**src/rtl/axi_mon_pkg.sv**
```systemverilog
// Shared constants and types for the AXI write-channel protocol monitor.
package axi_mon_pkg;

  localparam logic [2:0] ERR_WLAST_EARLY   = 3'd1;
  localparam logic [2:0] ERR_WLAST_MISSING = 3'd2;
  localparam logic [2:0] ERR_W_NO_AW       = 3'd3;
  localparam logic [2:0] ERR_OVERFLOW      = 3'd4;
  localparam logic [2:0] ERR_B_NO_W        = 3'd5;
  localparam logic [2:0] ERR_BID_MISMATCH  = 3'd6;
  localparam logic [2:0] ERR_BRESP         = 3'd7;

  typedef enum logic [1:0] {
    RESP_OKAY   = 2'b00,
    RESP_EXOKAY = 2'b01,
    RESP_SLVERR = 2'b10,
    RESP_DECERR = 2'b11
  } bresp_e;

  // IDs are carried zero-extended to a fixed width so the entry type is parameter-free.
  localparam int AW_ID_MAX = 16;

  typedef struct packed {
    logic [AW_ID_MAX-1:0] id;
    logic [7:0]           len;
  } aw_entry_t;

  function automatic logic [2:0] lowest_code(input logic [7:0] raised);
    lowest_code = 3'd0;
    for (int i = 7; i >= 1; i--) begin
      if (raised[i]) lowest_code = 3'(i);
    end
  endfunction

endpackage

```
**src/rtl/axi_mon_fifo.sv**
```systemverilog
// Synchronous FIFO with wrap-bit pointers; used for both AW and B tracking queues.
module axi_mon_fifo #(
  parameter int WIDTH = 8,
  parameter int DEPTH = 8
) (
  input  logic                     clk,
  input  logic                     rst,
  input  logic                     push,
  input  logic [WIDTH-1:0]         din,
  input  logic                     pop,
  output logic [WIDTH-1:0]         dout,
  output logic                     full,
  output logic                     empty,
  output logic [$clog2(DEPTH):0]   count
);

  localparam int PTR_W = $clog2(DEPTH);

  logic [PTR_W:0]   wr_ptr;
  logic [PTR_W:0]   rd_ptr;
  logic [WIDTH-1:0] mem [DEPTH];
  logic             do_push;
  logic             do_pop;

  always_comb begin
    empty   = (wr_ptr == rd_ptr);
    full    = (wr_ptr[PTR_W] != rd_ptr[PTR_W]) &&
              (wr_ptr[PTR_W-1:0] == rd_ptr[PTR_W-1:0]);
    count   = wr_ptr - rd_ptr;
    do_push = push && !full;
    do_pop  = pop && !empty;
    dout    = mem[rd_ptr[PTR_W-1:0]];
  end

  always_ff @(posedge clk) begin
    if (rst) begin
      wr_ptr <= '0;
      rd_ptr <= '0;
    end else begin
      if (do_push) wr_ptr <= wr_ptr + 1'b1;
      if (do_pop)  rd_ptr <= rd_ptr + 1'b1;
    end
  end

  // Storage is data only; validity is carried entirely by the pointers.
  always_ff @(posedge clk) begin
    if (do_push) mem[wr_ptr[PTR_W-1:0]] <= din;
  end

endmodule

```
**src/rtl/axi_wr_monitor.sv**
```systemverilog
// Passive AXI write-channel checker: tracks AW/W/B ordering, flags protocol errors
// and keeps saturating completion statistics.
module axi_wr_monitor #(
  parameter int ID_W    = 4,
  parameter int DATA_W  = 64,
  parameter int MAX_OUT = 8,
  parameter int CNT_W   = 16
) (
  input  logic                      clk,
  input  logic                      rst,
  input  logic [ID_W-1:0]           AWID,
  input  logic [7:0]                AWLEN,
  input  logic                      AWVALID,
  input  logic                      AWREADY,
  input  logic                      WLAST,
  input  logic                      WVALID,
  input  logic                      WREADY,
  input  logic [ID_W-1:0]           BID,
  input  logic [1:0]                BRESP,
  input  logic                      BVALID,
  input  logic                      BREADY,
  output logic                      err_valid,
  output logic [2:0]                err_code,
  output logic [7:0]                err_sticky,
  output logic [$clog2(MAX_OUT):0]  outstanding,
  output logic [CNT_W-1:0]          wr_done_cnt,
  output logic [CNT_W-1:0]          wr_err_cnt
);

  import axi_mon_pkg::*;

  localparam int OUT_W = $clog2(MAX_OUT) + 1;

  if ((DATA_W % 8) != 0 || MAX_OUT < 2 || (MAX_OUT & (MAX_OUT - 1)) != 0 ||
      ID_W > AW_ID_MAX) begin : g_param_check
    $error("axi_wr_monitor: unsupported parameter combination");
  end

  function automatic logic [CNT_W-1:0] sat_inc(input logic [CNT_W-1:0] v);
    return (&v) ? v : v + 1'b1;
  endfunction

  logic                 aw_hs, w_hs, b_hs;
  logic                 aw_full, aw_empty, b_full, b_empty;
  logic [OUT_W-1:0]     aw_count, b_count;
  aw_entry_t            aw_in, aw_dout, aw_head;
  logic [AW_ID_MAX-1:0] b_dout;
  logic [7:0]           beat;
  logic                 aw_drop, aw_ok, burst_open, w_use, last_exp, burst_close;
  logic                 aw_push, aw_pop, b_push, b_pop;
  logic [7:0]           err_raise;

  always_comb begin
    aw_hs       = AWVALID && AWREADY;
    w_hs        = WVALID && WREADY;
    b_hs        = BVALID && BREADY;
    // Every accepted burst sits in exactly one queue until its B arrives.
    outstanding = aw_count + b_count;
    aw_in       = '{id: AW_ID_MAX'(AWID), len: AWLEN};
    aw_drop     = aw_hs && (outstanding == OUT_W'(MAX_OUT) || aw_full);
    aw_ok       = aw_hs && !aw_drop;
    aw_head     = aw_empty ? aw_in : aw_dout;
    burst_open  = !aw_empty || aw_ok;
    w_use       = w_hs && burst_open;
    last_exp    = (beat == aw_head.len);
    burst_close = w_use && (WLAST || last_exp);
    // A bypassed burst that also closes skips the AW queue and goes straight to B.
    aw_push     = aw_ok && !(burst_close && aw_empty);
    aw_pop      = burst_close && !aw_empty;
    b_push      = burst_close && !b_full;
    b_pop       = b_hs && !b_empty;

    err_raise                    = '0;
    err_raise[ERR_WLAST_EARLY]   = w_use && WLAST && !last_exp;
    err_raise[ERR_WLAST_MISSING] = w_use && last_exp && !WLAST;
    err_raise[ERR_W_NO_AW]       = w_hs && !burst_open;
    err_raise[ERR_OVERFLOW]      = aw_drop;
    err_raise[ERR_B_NO_W]        = b_hs && b_empty;
    err_raise[ERR_BID_MISMATCH]  = b_pop && (b_dout != AW_ID_MAX'(BID));
    err_raise[ERR_BRESP]         = b_hs && (BRESP == RESP_SLVERR || BRESP == RESP_DECERR);
  end

  axi_mon_fifo #(.WIDTH($bits(aw_entry_t)), .DEPTH(MAX_OUT)) u_aw_fifo (
    .clk   (clk),
    .rst   (rst),
    .push  (aw_push),
    .din   (aw_in),
    .pop   (aw_pop),
    .dout  (aw_dout),
    .full  (aw_full),
    .empty (aw_empty),
    .count (aw_count)
  );

  axi_mon_fifo #(.WIDTH(AW_ID_MAX), .DEPTH(MAX_OUT)) u_b_fifo (
    .clk   (clk),
    .rst   (rst),
    .push  (b_push),
    .din   (aw_head.id),
    .pop   (b_pop),
    .dout  (b_dout),
    .full  (b_full),
    .empty (b_empty),
    .count (b_count)
  );

  // Registered stage: errors and statistics appear one cycle after the handshake.
  always_ff @(posedge clk) begin
    if (rst) begin
      beat        <= '0;
      err_valid   <= 1'b0;
      err_code    <= '0;
      err_sticky  <= '0;
      wr_done_cnt <= '0;
      wr_err_cnt  <= '0;
    end else begin
      if (burst_close)  beat <= '0;
      else if (w_use)   beat <= beat + 8'd1;
      err_valid  <= |err_raise;
      err_code   <= lowest_code(err_raise);
      err_sticky <= err_sticky | err_raise;
      if (b_hs) begin
        if (err_raise[ERR_BRESP]) wr_err_cnt  <= sat_inc(wr_err_cnt);
        else                      wr_done_cnt <= sat_inc(wr_done_cnt);
      end
    end
  end

endmodule

```
**config.mk**
```make
export PLATFORM = ihp-sg13g2
export DESIGN_NAME = axi_wr_monitor
export DESIGN_NICKNAME = d
export VERILOG_FILES = /design/src/rtl/axi_mon_pkg.sv /design/src/rtl/axi_mon_fifo.sv /design/src/rtl/axi_wr_monitor.sv
export SDC_FILE = /design/constraint.sdc
export NUM_CORES = 1
export LEC_CHECK = 0
export ABC_AREA = 1
export BUFFER_PORTS_ARGS = -buffer_cell sg13g2_buf_2
export CORE_ASPECT_RATIO = 0.6
export CORE_MARGIN = 24
export CORE_UTILIZATION = 60
export DETAILED_ROUTE_END_ITERATION = 16
export GPL_TIMING_DRIVEN = 0
export PLACE_DENSITY = 0.83
export SLEW_MARGIN = 40
export SYNTH_ARGS = -nofsm -noshare
export SYNTH_HDL_FRONTEND = slang
export SYNTH_SLANG_ARGS = --single-unit
```
**constraint.sdc**
```tcl
create_clock -name clk -period 2.4 [get_ports clk]
set_input_delay 0.48 -clock clk [delete_from_list [all_inputs] [get_ports clk]]
set_output_delay 0.48 -clock clk [all_outputs]
set_load 0.01 [all_outputs]
```
After elaboration in Yosys (flattened, before gate mapping)

Memories as Yosys holds them, arrays and structs flattened. A register that Yosys moved wholly into a read port is not among the register bits.
Cells that the tools add are included.
W data, S select, Z words.

Register bits: 68
Bits in latches: 0
Memory bits (writable): 224
Memory bits (read-only): 0
Input bits: 27
Output and inout port bits: 48
Logic and storage cells: 102
Memories kept: 2

Memory list:

| name          | depth | width | read ports | clocked after memory_dff | wr ports | line               | RTL |
|---|---|---|---|---|---|---|---|
| u_b_fifo.mem  | 8     | 16    | 1          | 1                        | 1        | axi_mon_fifo.sv:21 | `logic [WIDTH-1:0] mem [DEPTH];` |
| u_aw_fifo.mem | 8     | 12    | 1          | 1                        | 1        | axi_mon_fifo.sv:21 |  |

Add/sub/neg operators: 10
Multipliers: 0
Div/mod/pow operators: 0
$lt $le $gt $ge: 0
Equality and inequality tests: 11
Shift-type cells: 0
Muxes and demuxes: 16
Bitwise logic cells: 4
Reductions and logical operators: 47

Operator list:

| kind                    | count |
|---|---|
| $add A16 B1 Y16 const B | 2 |
| $reduce_and A16 Y1      | 2 |
| $logic_and A1 B1 Y1     | 26 |
| $mux W24                | 1 |
| $mux W3                 | 8 |
| $add A4 B1 Y4 const B   | 4 |
| $ne A16 B4 Y1           | 1 |
| $logic_not A1 Y1        | 9 |
| $add A8 B1 Y8 const B   | 1 |
| $eq A4 B4 Y1            | 2 |
| $eq A8 B8 Y1            | 1 |
| $or A8 B8 Y8            | 1 |
| $sub A4 B4 Y4           | 2 |
| $reduce_or A7 Y1        | 1 |
| $eq A3 B3 Y1            | 2 |
| $reduce_and A3 Y1       | 2 |
| $mux W1                 | 5 |
| $add A4 B4 Y4           | 1 |
| $eq A2 B2 Y1 const B    | 2 |
| $eq A4 B4 Y1 const B    | 1 |
| $logic_or A1 B1 Y1      | 4 |
| $mux W2                 | 2 |
| $reduce_or A2 Y1        | 2 |
| $reduce_or A4 Y1        | 1 |
| other kinds (2)         | 5 |

Depth between registers and ports, before layout

Depth after elaboration: 16
Gate-level depth with buffers: 26
Depth with buffers taken out: 24

By module

Synthesis repeated with hierarchy kept, for this count alone.

Cell total of the unflattened synthesis: 2606
Area total of the unflattened synthesis: 38492.4 um^2

By module, submodules not included:

| module                   | instances | cells each | area an instance (um^2) | seq. area each (um^2) |
|---|---|---|---|---|
| axi_mon_fifo (u_aw_fifo) | 1         | 1273       | 19154.6                 | 9944.7 |
| axi_mon_fifo (u_b_fifo)  | 1         | 902        | 13352.2                 | 6809.4 |
| axi_wr_monitor           | 1         | 431        | 5985.6                  | 2498.4 |

Least setup slack after synthesis

OpenSTA, ideal clock, no wires.

Kind: register -> register
From: register u_aw_fifo.rd_ptr[2]
To: memory u_aw_fifo.mem[5][11] (netlist bit)
Library setup time: 120 ps
Arrival time: 1931 ps
Required time: 2280 ps
Setup slack: 349 ps
Cell stages (with the launch flop): 23
Buffers on the path: 4
Clock period less this slack: 2051 ps
Cells stage by stage: dfrbpq_1 buf_8 xnor2_1 xnor2_1 inv_1 nand2_1 nand2_1 nand2_2 nand3_1 nand2_2 xor2_1 nor2_1 nand2_2 nand3_1 nand2_2 nand2_2 a21oi_2 a21oi_1 buf_4 buf_2 buf_2 nand4_1 nand2_1

Longest elaborated chain between the ends: 16
Elaborated cells on any way between the ends: 24
Classes of those cells: 2 x add/sub; 4 x eq/ne; 3 x mux; 15 x reduce/logical

RTL lines:

| what                              | line                 | RTL |
|---|---|---|
| start, declared                   | axi_mon_fifo.sv:20   | `logic [PTR_W:0] rd_ptr;` |
| start signal, assigned            | axi_mon_fifo.sv:41   | `if (do_pop) rd_ptr <= rd_ptr + 1'b1;` |
| $sub A4 B4 Y4 (*)                 | axi_mon_fifo.sv:29   | `count = wr_ptr - rd_ptr;` |
| $add A4 B4 Y4 (*)                 | axi_wr_monitor.sv:58 | `outstanding = aw_count + b_count;` |
| net outstanding[2]                | axi_wr_monitor.sv:25 | `output logic [$clog2(MAX_OUT):0] outstanding,` |
| $eq A4 B4 Y1 (*)                  | axi_wr_monitor.sv:60 | `aw_drop = aw_hs && (outstanding == OUT_W'(MAX_OUT) \|\| aw_full);` |
| $logic_or A1 B1 Y1 (*)            | axi_wr_monitor.sv:60 |  |
| $logic_and A1 B1 Y1 (*)           | axi_wr_monitor.sv:60 |  |
| $logic_not A1 Y1 (*)              | axi_wr_monitor.sv:61 | `aw_ok = aw_hs && !aw_drop;` |
| $logic_and A1 B1 Y1 (*)           | axi_wr_monitor.sv:61 |  |
| $logic_or A1 B1 Y1                | axi_wr_monitor.sv:63 | `burst_open = !aw_empty \|\| aw_ok;` |
| $logic_and A1 B1 Y1               | axi_wr_monitor.sv:64 | `w_use = w_hs && burst_open;` |
| $logic_and A1 B1 Y1               | axi_wr_monitor.sv:66 | `burst_close = w_use && (WLAST \|\| last_exp);` |
| $logic_and A1 B1 Y1               | axi_wr_monitor.sv:68 | `aw_push = aw_ok && !(burst_close && aw_empty);` |
| $logic_not A1 Y1                  | axi_wr_monitor.sv:68 |  |
| $logic_and A1 B1 Y1 (*)           | axi_wr_monitor.sv:68 |  |
| $logic_and A1 B1 Y1 (*)           | axi_mon_fifo.sv:30   | `do_push = push && !full;` |
| $mux W1 (*)                       | axi_mon_fifo.sv:47   | `if (do_push) mem[wr_ptr[PTR_W-1:0]] <= din;` |
| $mux W1 (not written as such) (*) | axi_mon_fifo.sv:47   |  |
| end, declared                     | axi_mon_fifo.sv:21   |  |

The timed path passes the listed nets; every way through them passes the cells marked *.

Worst setup path in the final report

From: register u_aw_fifo.rd_ptr[0]
To: memory u_aw_fifo.mem[4][1] (netlist bit)

Longest elaborated chain between the ends: 16
Elaborated cells on any way between the ends: 24
Classes of those cells: 2 x add/sub; 4 x eq/ne; 3 x mux; 15 x reduce/logical

RTL lines:

| what                              | line |
|---|---|
| $sub A4 B4 Y4                     | axi_mon_fifo.sv:29 |
| $add A4 B4 Y4                     | axi_wr_monitor.sv:58 |
| $eq A4 B4 Y1                      | axi_wr_monitor.sv:60 |
| $logic_or A1 B1 Y1                | axi_wr_monitor.sv:60 |
| $logic_and A1 B1 Y1               | axi_wr_monitor.sv:60 |
| $logic_not A1 Y1                  | axi_wr_monitor.sv:61 |
| $logic_and A1 B1 Y1               | axi_wr_monitor.sv:61 |
| $logic_or A1 B1 Y1                | axi_wr_monitor.sv:63 |
| $logic_and A1 B1 Y1               | axi_wr_monitor.sv:64 |
| $logic_and A1 B1 Y1               | axi_wr_monitor.sv:66 |
| $logic_and A1 B1 Y1               | axi_wr_monitor.sv:68 |
| $logic_not A1 Y1                  | axi_wr_monitor.sv:68 |
| $logic_and A1 B1 Y1               | axi_wr_monitor.sv:68 |
| $logic_and A1 B1 Y1 (*)           | axi_mon_fifo.sv:30 |
| $mux W1 (*)                       | axi_mon_fifo.sv:47 |
| $mux W1 (not written as such) (*) | axi_mon_fifo.sv:47 |

Every way passes the cells marked *; elsewhere a longest branch is shown, timed or not.

==> out/results.ini <==
[sta]
worst_pin_slew_ns = 0.323
hold_ws_ns = 0.285
setup_violations = 136
skew_ns = 0.00902
drv_slew = 0
fmax_mhz = 370
slew_headroom_pct = 87.1
fin_crit_sh_pct = 113
min_period_ns = 2.70
setup_slack_ns = -0.301
hold_violations = 0
drv_fanout = 0
rsz0062_at_grt = yes

[detailed_routing]
drc = 0
viasPerCell = 6.19
routed_wl_um = 51800
wl_per_cell_um = 30.3
final_antenna_net_count = 0
drtIter0Drc = 869
drtPass1Iterations = 5
vias = 10600

[logic_synthesis]
synth_common_cells = 245 x nand2_1, 201 x dfrbpq_1, 144 x o21ai_1, 106 x inv_1, 80 x nor2_1
synth_largest_area_cell = dfrbpq_1
synthCells = 1259
synth_top_flop_cell = dfrbpq_1
synthMostInstantiatedCell = nand2_1
ys_top_cells_by_area = dfrbpq_1 52%, nand2_1 9.5%, o21ai_1 6.9%
synth_cell_type_count = 33
ys_ff_latch = 201
ys_warn_count = 1
avgSynthCellArea_um2 = 14.9
syn-cell-area_um2 = 18800
ys_seq_area_share_pct = 52.3
synth_top_area_share_pct = 52.3

[placement]
place_ws_ns = -1.05
gp_congestion = 0.524
dp_hpwl_um = 33800
portBuffers = 71
dpl.cell_count = 1588

[pwr]
p_leak_uw = 0.536
powerDensity_nw_per_um2 = 363
peakVddDrop_mv = 12.8

[floorplanning]
ios = 75
die_h_um = 185
rows = 35
dieArea_um2 = 51200
tapCellCount = 0
core_um2 = 30200
die_width_um = 277
initial_core_util_pct = 62.2

[clock_tree]
clkSinkCount = 201
cts_hold_buf = 0
tritoncts = done
clockRootBuffer = buf_8
cts_buffers = 31
htree_levels = 2
insertion_delay_ns = 0.30
clk_pin_slew_worst_paths_ns = 0.03
cts_buffer_depth = 3

[setup_path]
required_ns = 2.58
cp_common_cell = buf_1
cp_top_family = simple AND/OR/NAND/NOR gates
max_stage_delay_ns = 0.23
slowest_stage = nand4_1
worstPathArrival_ns = 2.88
cp-start-kind = register
crit_type = reg -> reg
critPathCaptureType = register
worst-path-buf-inv = 9
cp_max_fo = 6

[final_layout]
syn_to_final_growth_pct = 33.5
stdcell_count = 1709
drive_gt1_share_pct = 18.9
diodes = 0
nNetsFinal = 1734

[grt]
antenna_found_initial = 0
grt_pass1_vias = 9686
grt_pass1_wl_um = 66900
grt_usage_pct = 11.2
grt_max_degree = 9
grt.overflow.total = 0

[job]
drv_cap = 0

[hold_path]
hold_path_class = reg -> reg

[outcome]
violations = setup timing
status = finished with violations

worst paths after layout:
kind                               startpoint                       endpoint  cells past startpoint  slack (ns)
max          u_aw_fifo.rd_ptr[0]$_SDFFE_PP0P_  u_aw_fifo.mem[4][1]$_DFFE_PP_                     26       -0.30
min              u_b_fifo.mem[4][3]$_DFFE_PP_   u_b_fifo.mem[4][3]$_DFFE_PP_                      2        0.28
max reg2reg  u_aw_fifo.rd_ptr[0]$_SDFFE_PP0P_  u_aw_fifo.mem[4][1]$_DFFE_PP_                     26       -0.30
min reg2reg      u_b_fifo.mem[4][3]$_DFFE_PP_   u_b_fifo.mem[4][3]$_DFFE_PP_                      2        0.28
worst reg2reg max path, delay by kind of cell, from the launching register on:
family	cells	stage delay (ns)
compound gates	2	0.21
buf+inv	9	0.79
flops	1	0.22
simple gates	15	1.36
through the flow:
step / TNS [ns] / area, µm² / power [µW] / utilization (%)
final: -20.50 / 25100 / 9120 / 83.1
after global routing: -41.21 / 25100 / 9330 / 83.1
after CTS: -0.0899 / 23400 / 8870 / 77.6
after detailed placement: -113.45 / 21300 / 5930 / 70.6
after global placement: -29.20 / 20900 / 5860 / 69.2
after floorplan: 0 / 20300 / 5660 / -
report_power, final:
group          switching (µW)  total (µW)  internal [µW]
clock network            1030        2930           1900
registers                 148        5130           4980
logic                     612        1060            448
layout by cell type, fill, tap and decap left out, types with 5 or more instances in the layout:
cell	Yosys	layout
nand2_1	245	173
nor2b_1	18	18
nand3_1	79	79
buf_2	19	92
buf_4	5	11
a22oi_1	7	7
nor2_2	3	8
buf_8	2	51
dfrbpq_2	0	7
nor3_1	48	46
nor2_1	80	75
xor2_1	11	11
xnor2_1	23	23
tiehi	1	201
nand2b_1	62	62
a21oi_1	73	70
dfrbpq_1	201	194
nand4_1	44	44
buf_16	0	45
nand2_2	21	93
o21ai_1	144	144
buf_1	47	123
a21oi_2	2	5
inv_1	106	104
layer usage:
metal   wire length (µm)  GRT usage, %
Metal5               695         0.100
Metal2             23100          24.5
Metal4              5000         0.120
Metal3             23000          20.3
registers in the layout (all words and copies together), names as in the netlist, named ones only:
name,cells
err_code,3
u_b_fifo.wr_ptr,4
u_aw_fifo.wr_ptr,4
err_valid,1
err_sticky,7
wr_done_cnt,16
u_b_fifo.rd_ptr,4
u_aw_fifo.mem,96
wr_err_cnt,16
u_b_fifo.mem,32
u_aw_fifo.rd_ptr,4
beat,8
final cells by class:
class,count,area [µm²]
plain buffers,68,847
clock buffers,34,1430
clock inverters,1,5.44
fillers,1048,5110
inverters,108,601
multi-input cells,875,8050
flip-flops and latches,201,9860
tie cells,202,1470
repair buffers,220,2850
cells by family after synthesis:
group | count (synthesis) | share of synthesized area [%]
buf+inv | 181 | 6.53
simple gates | 613 | 27.3
xor+xnor | 34 | 2.62
other cells | 2 | 0.0772
flops | 201 | 52.3
compound gates | 228 | 11.2
what timing repair did:
item | 4_1_cts | 5_1_grt
resized for setup | 80 | 181
setup endpoints to repair | 158 | 157
setup buffers | 39 | 56
pin swaps | 20 | 31
(Power assumes the default switching activity.)
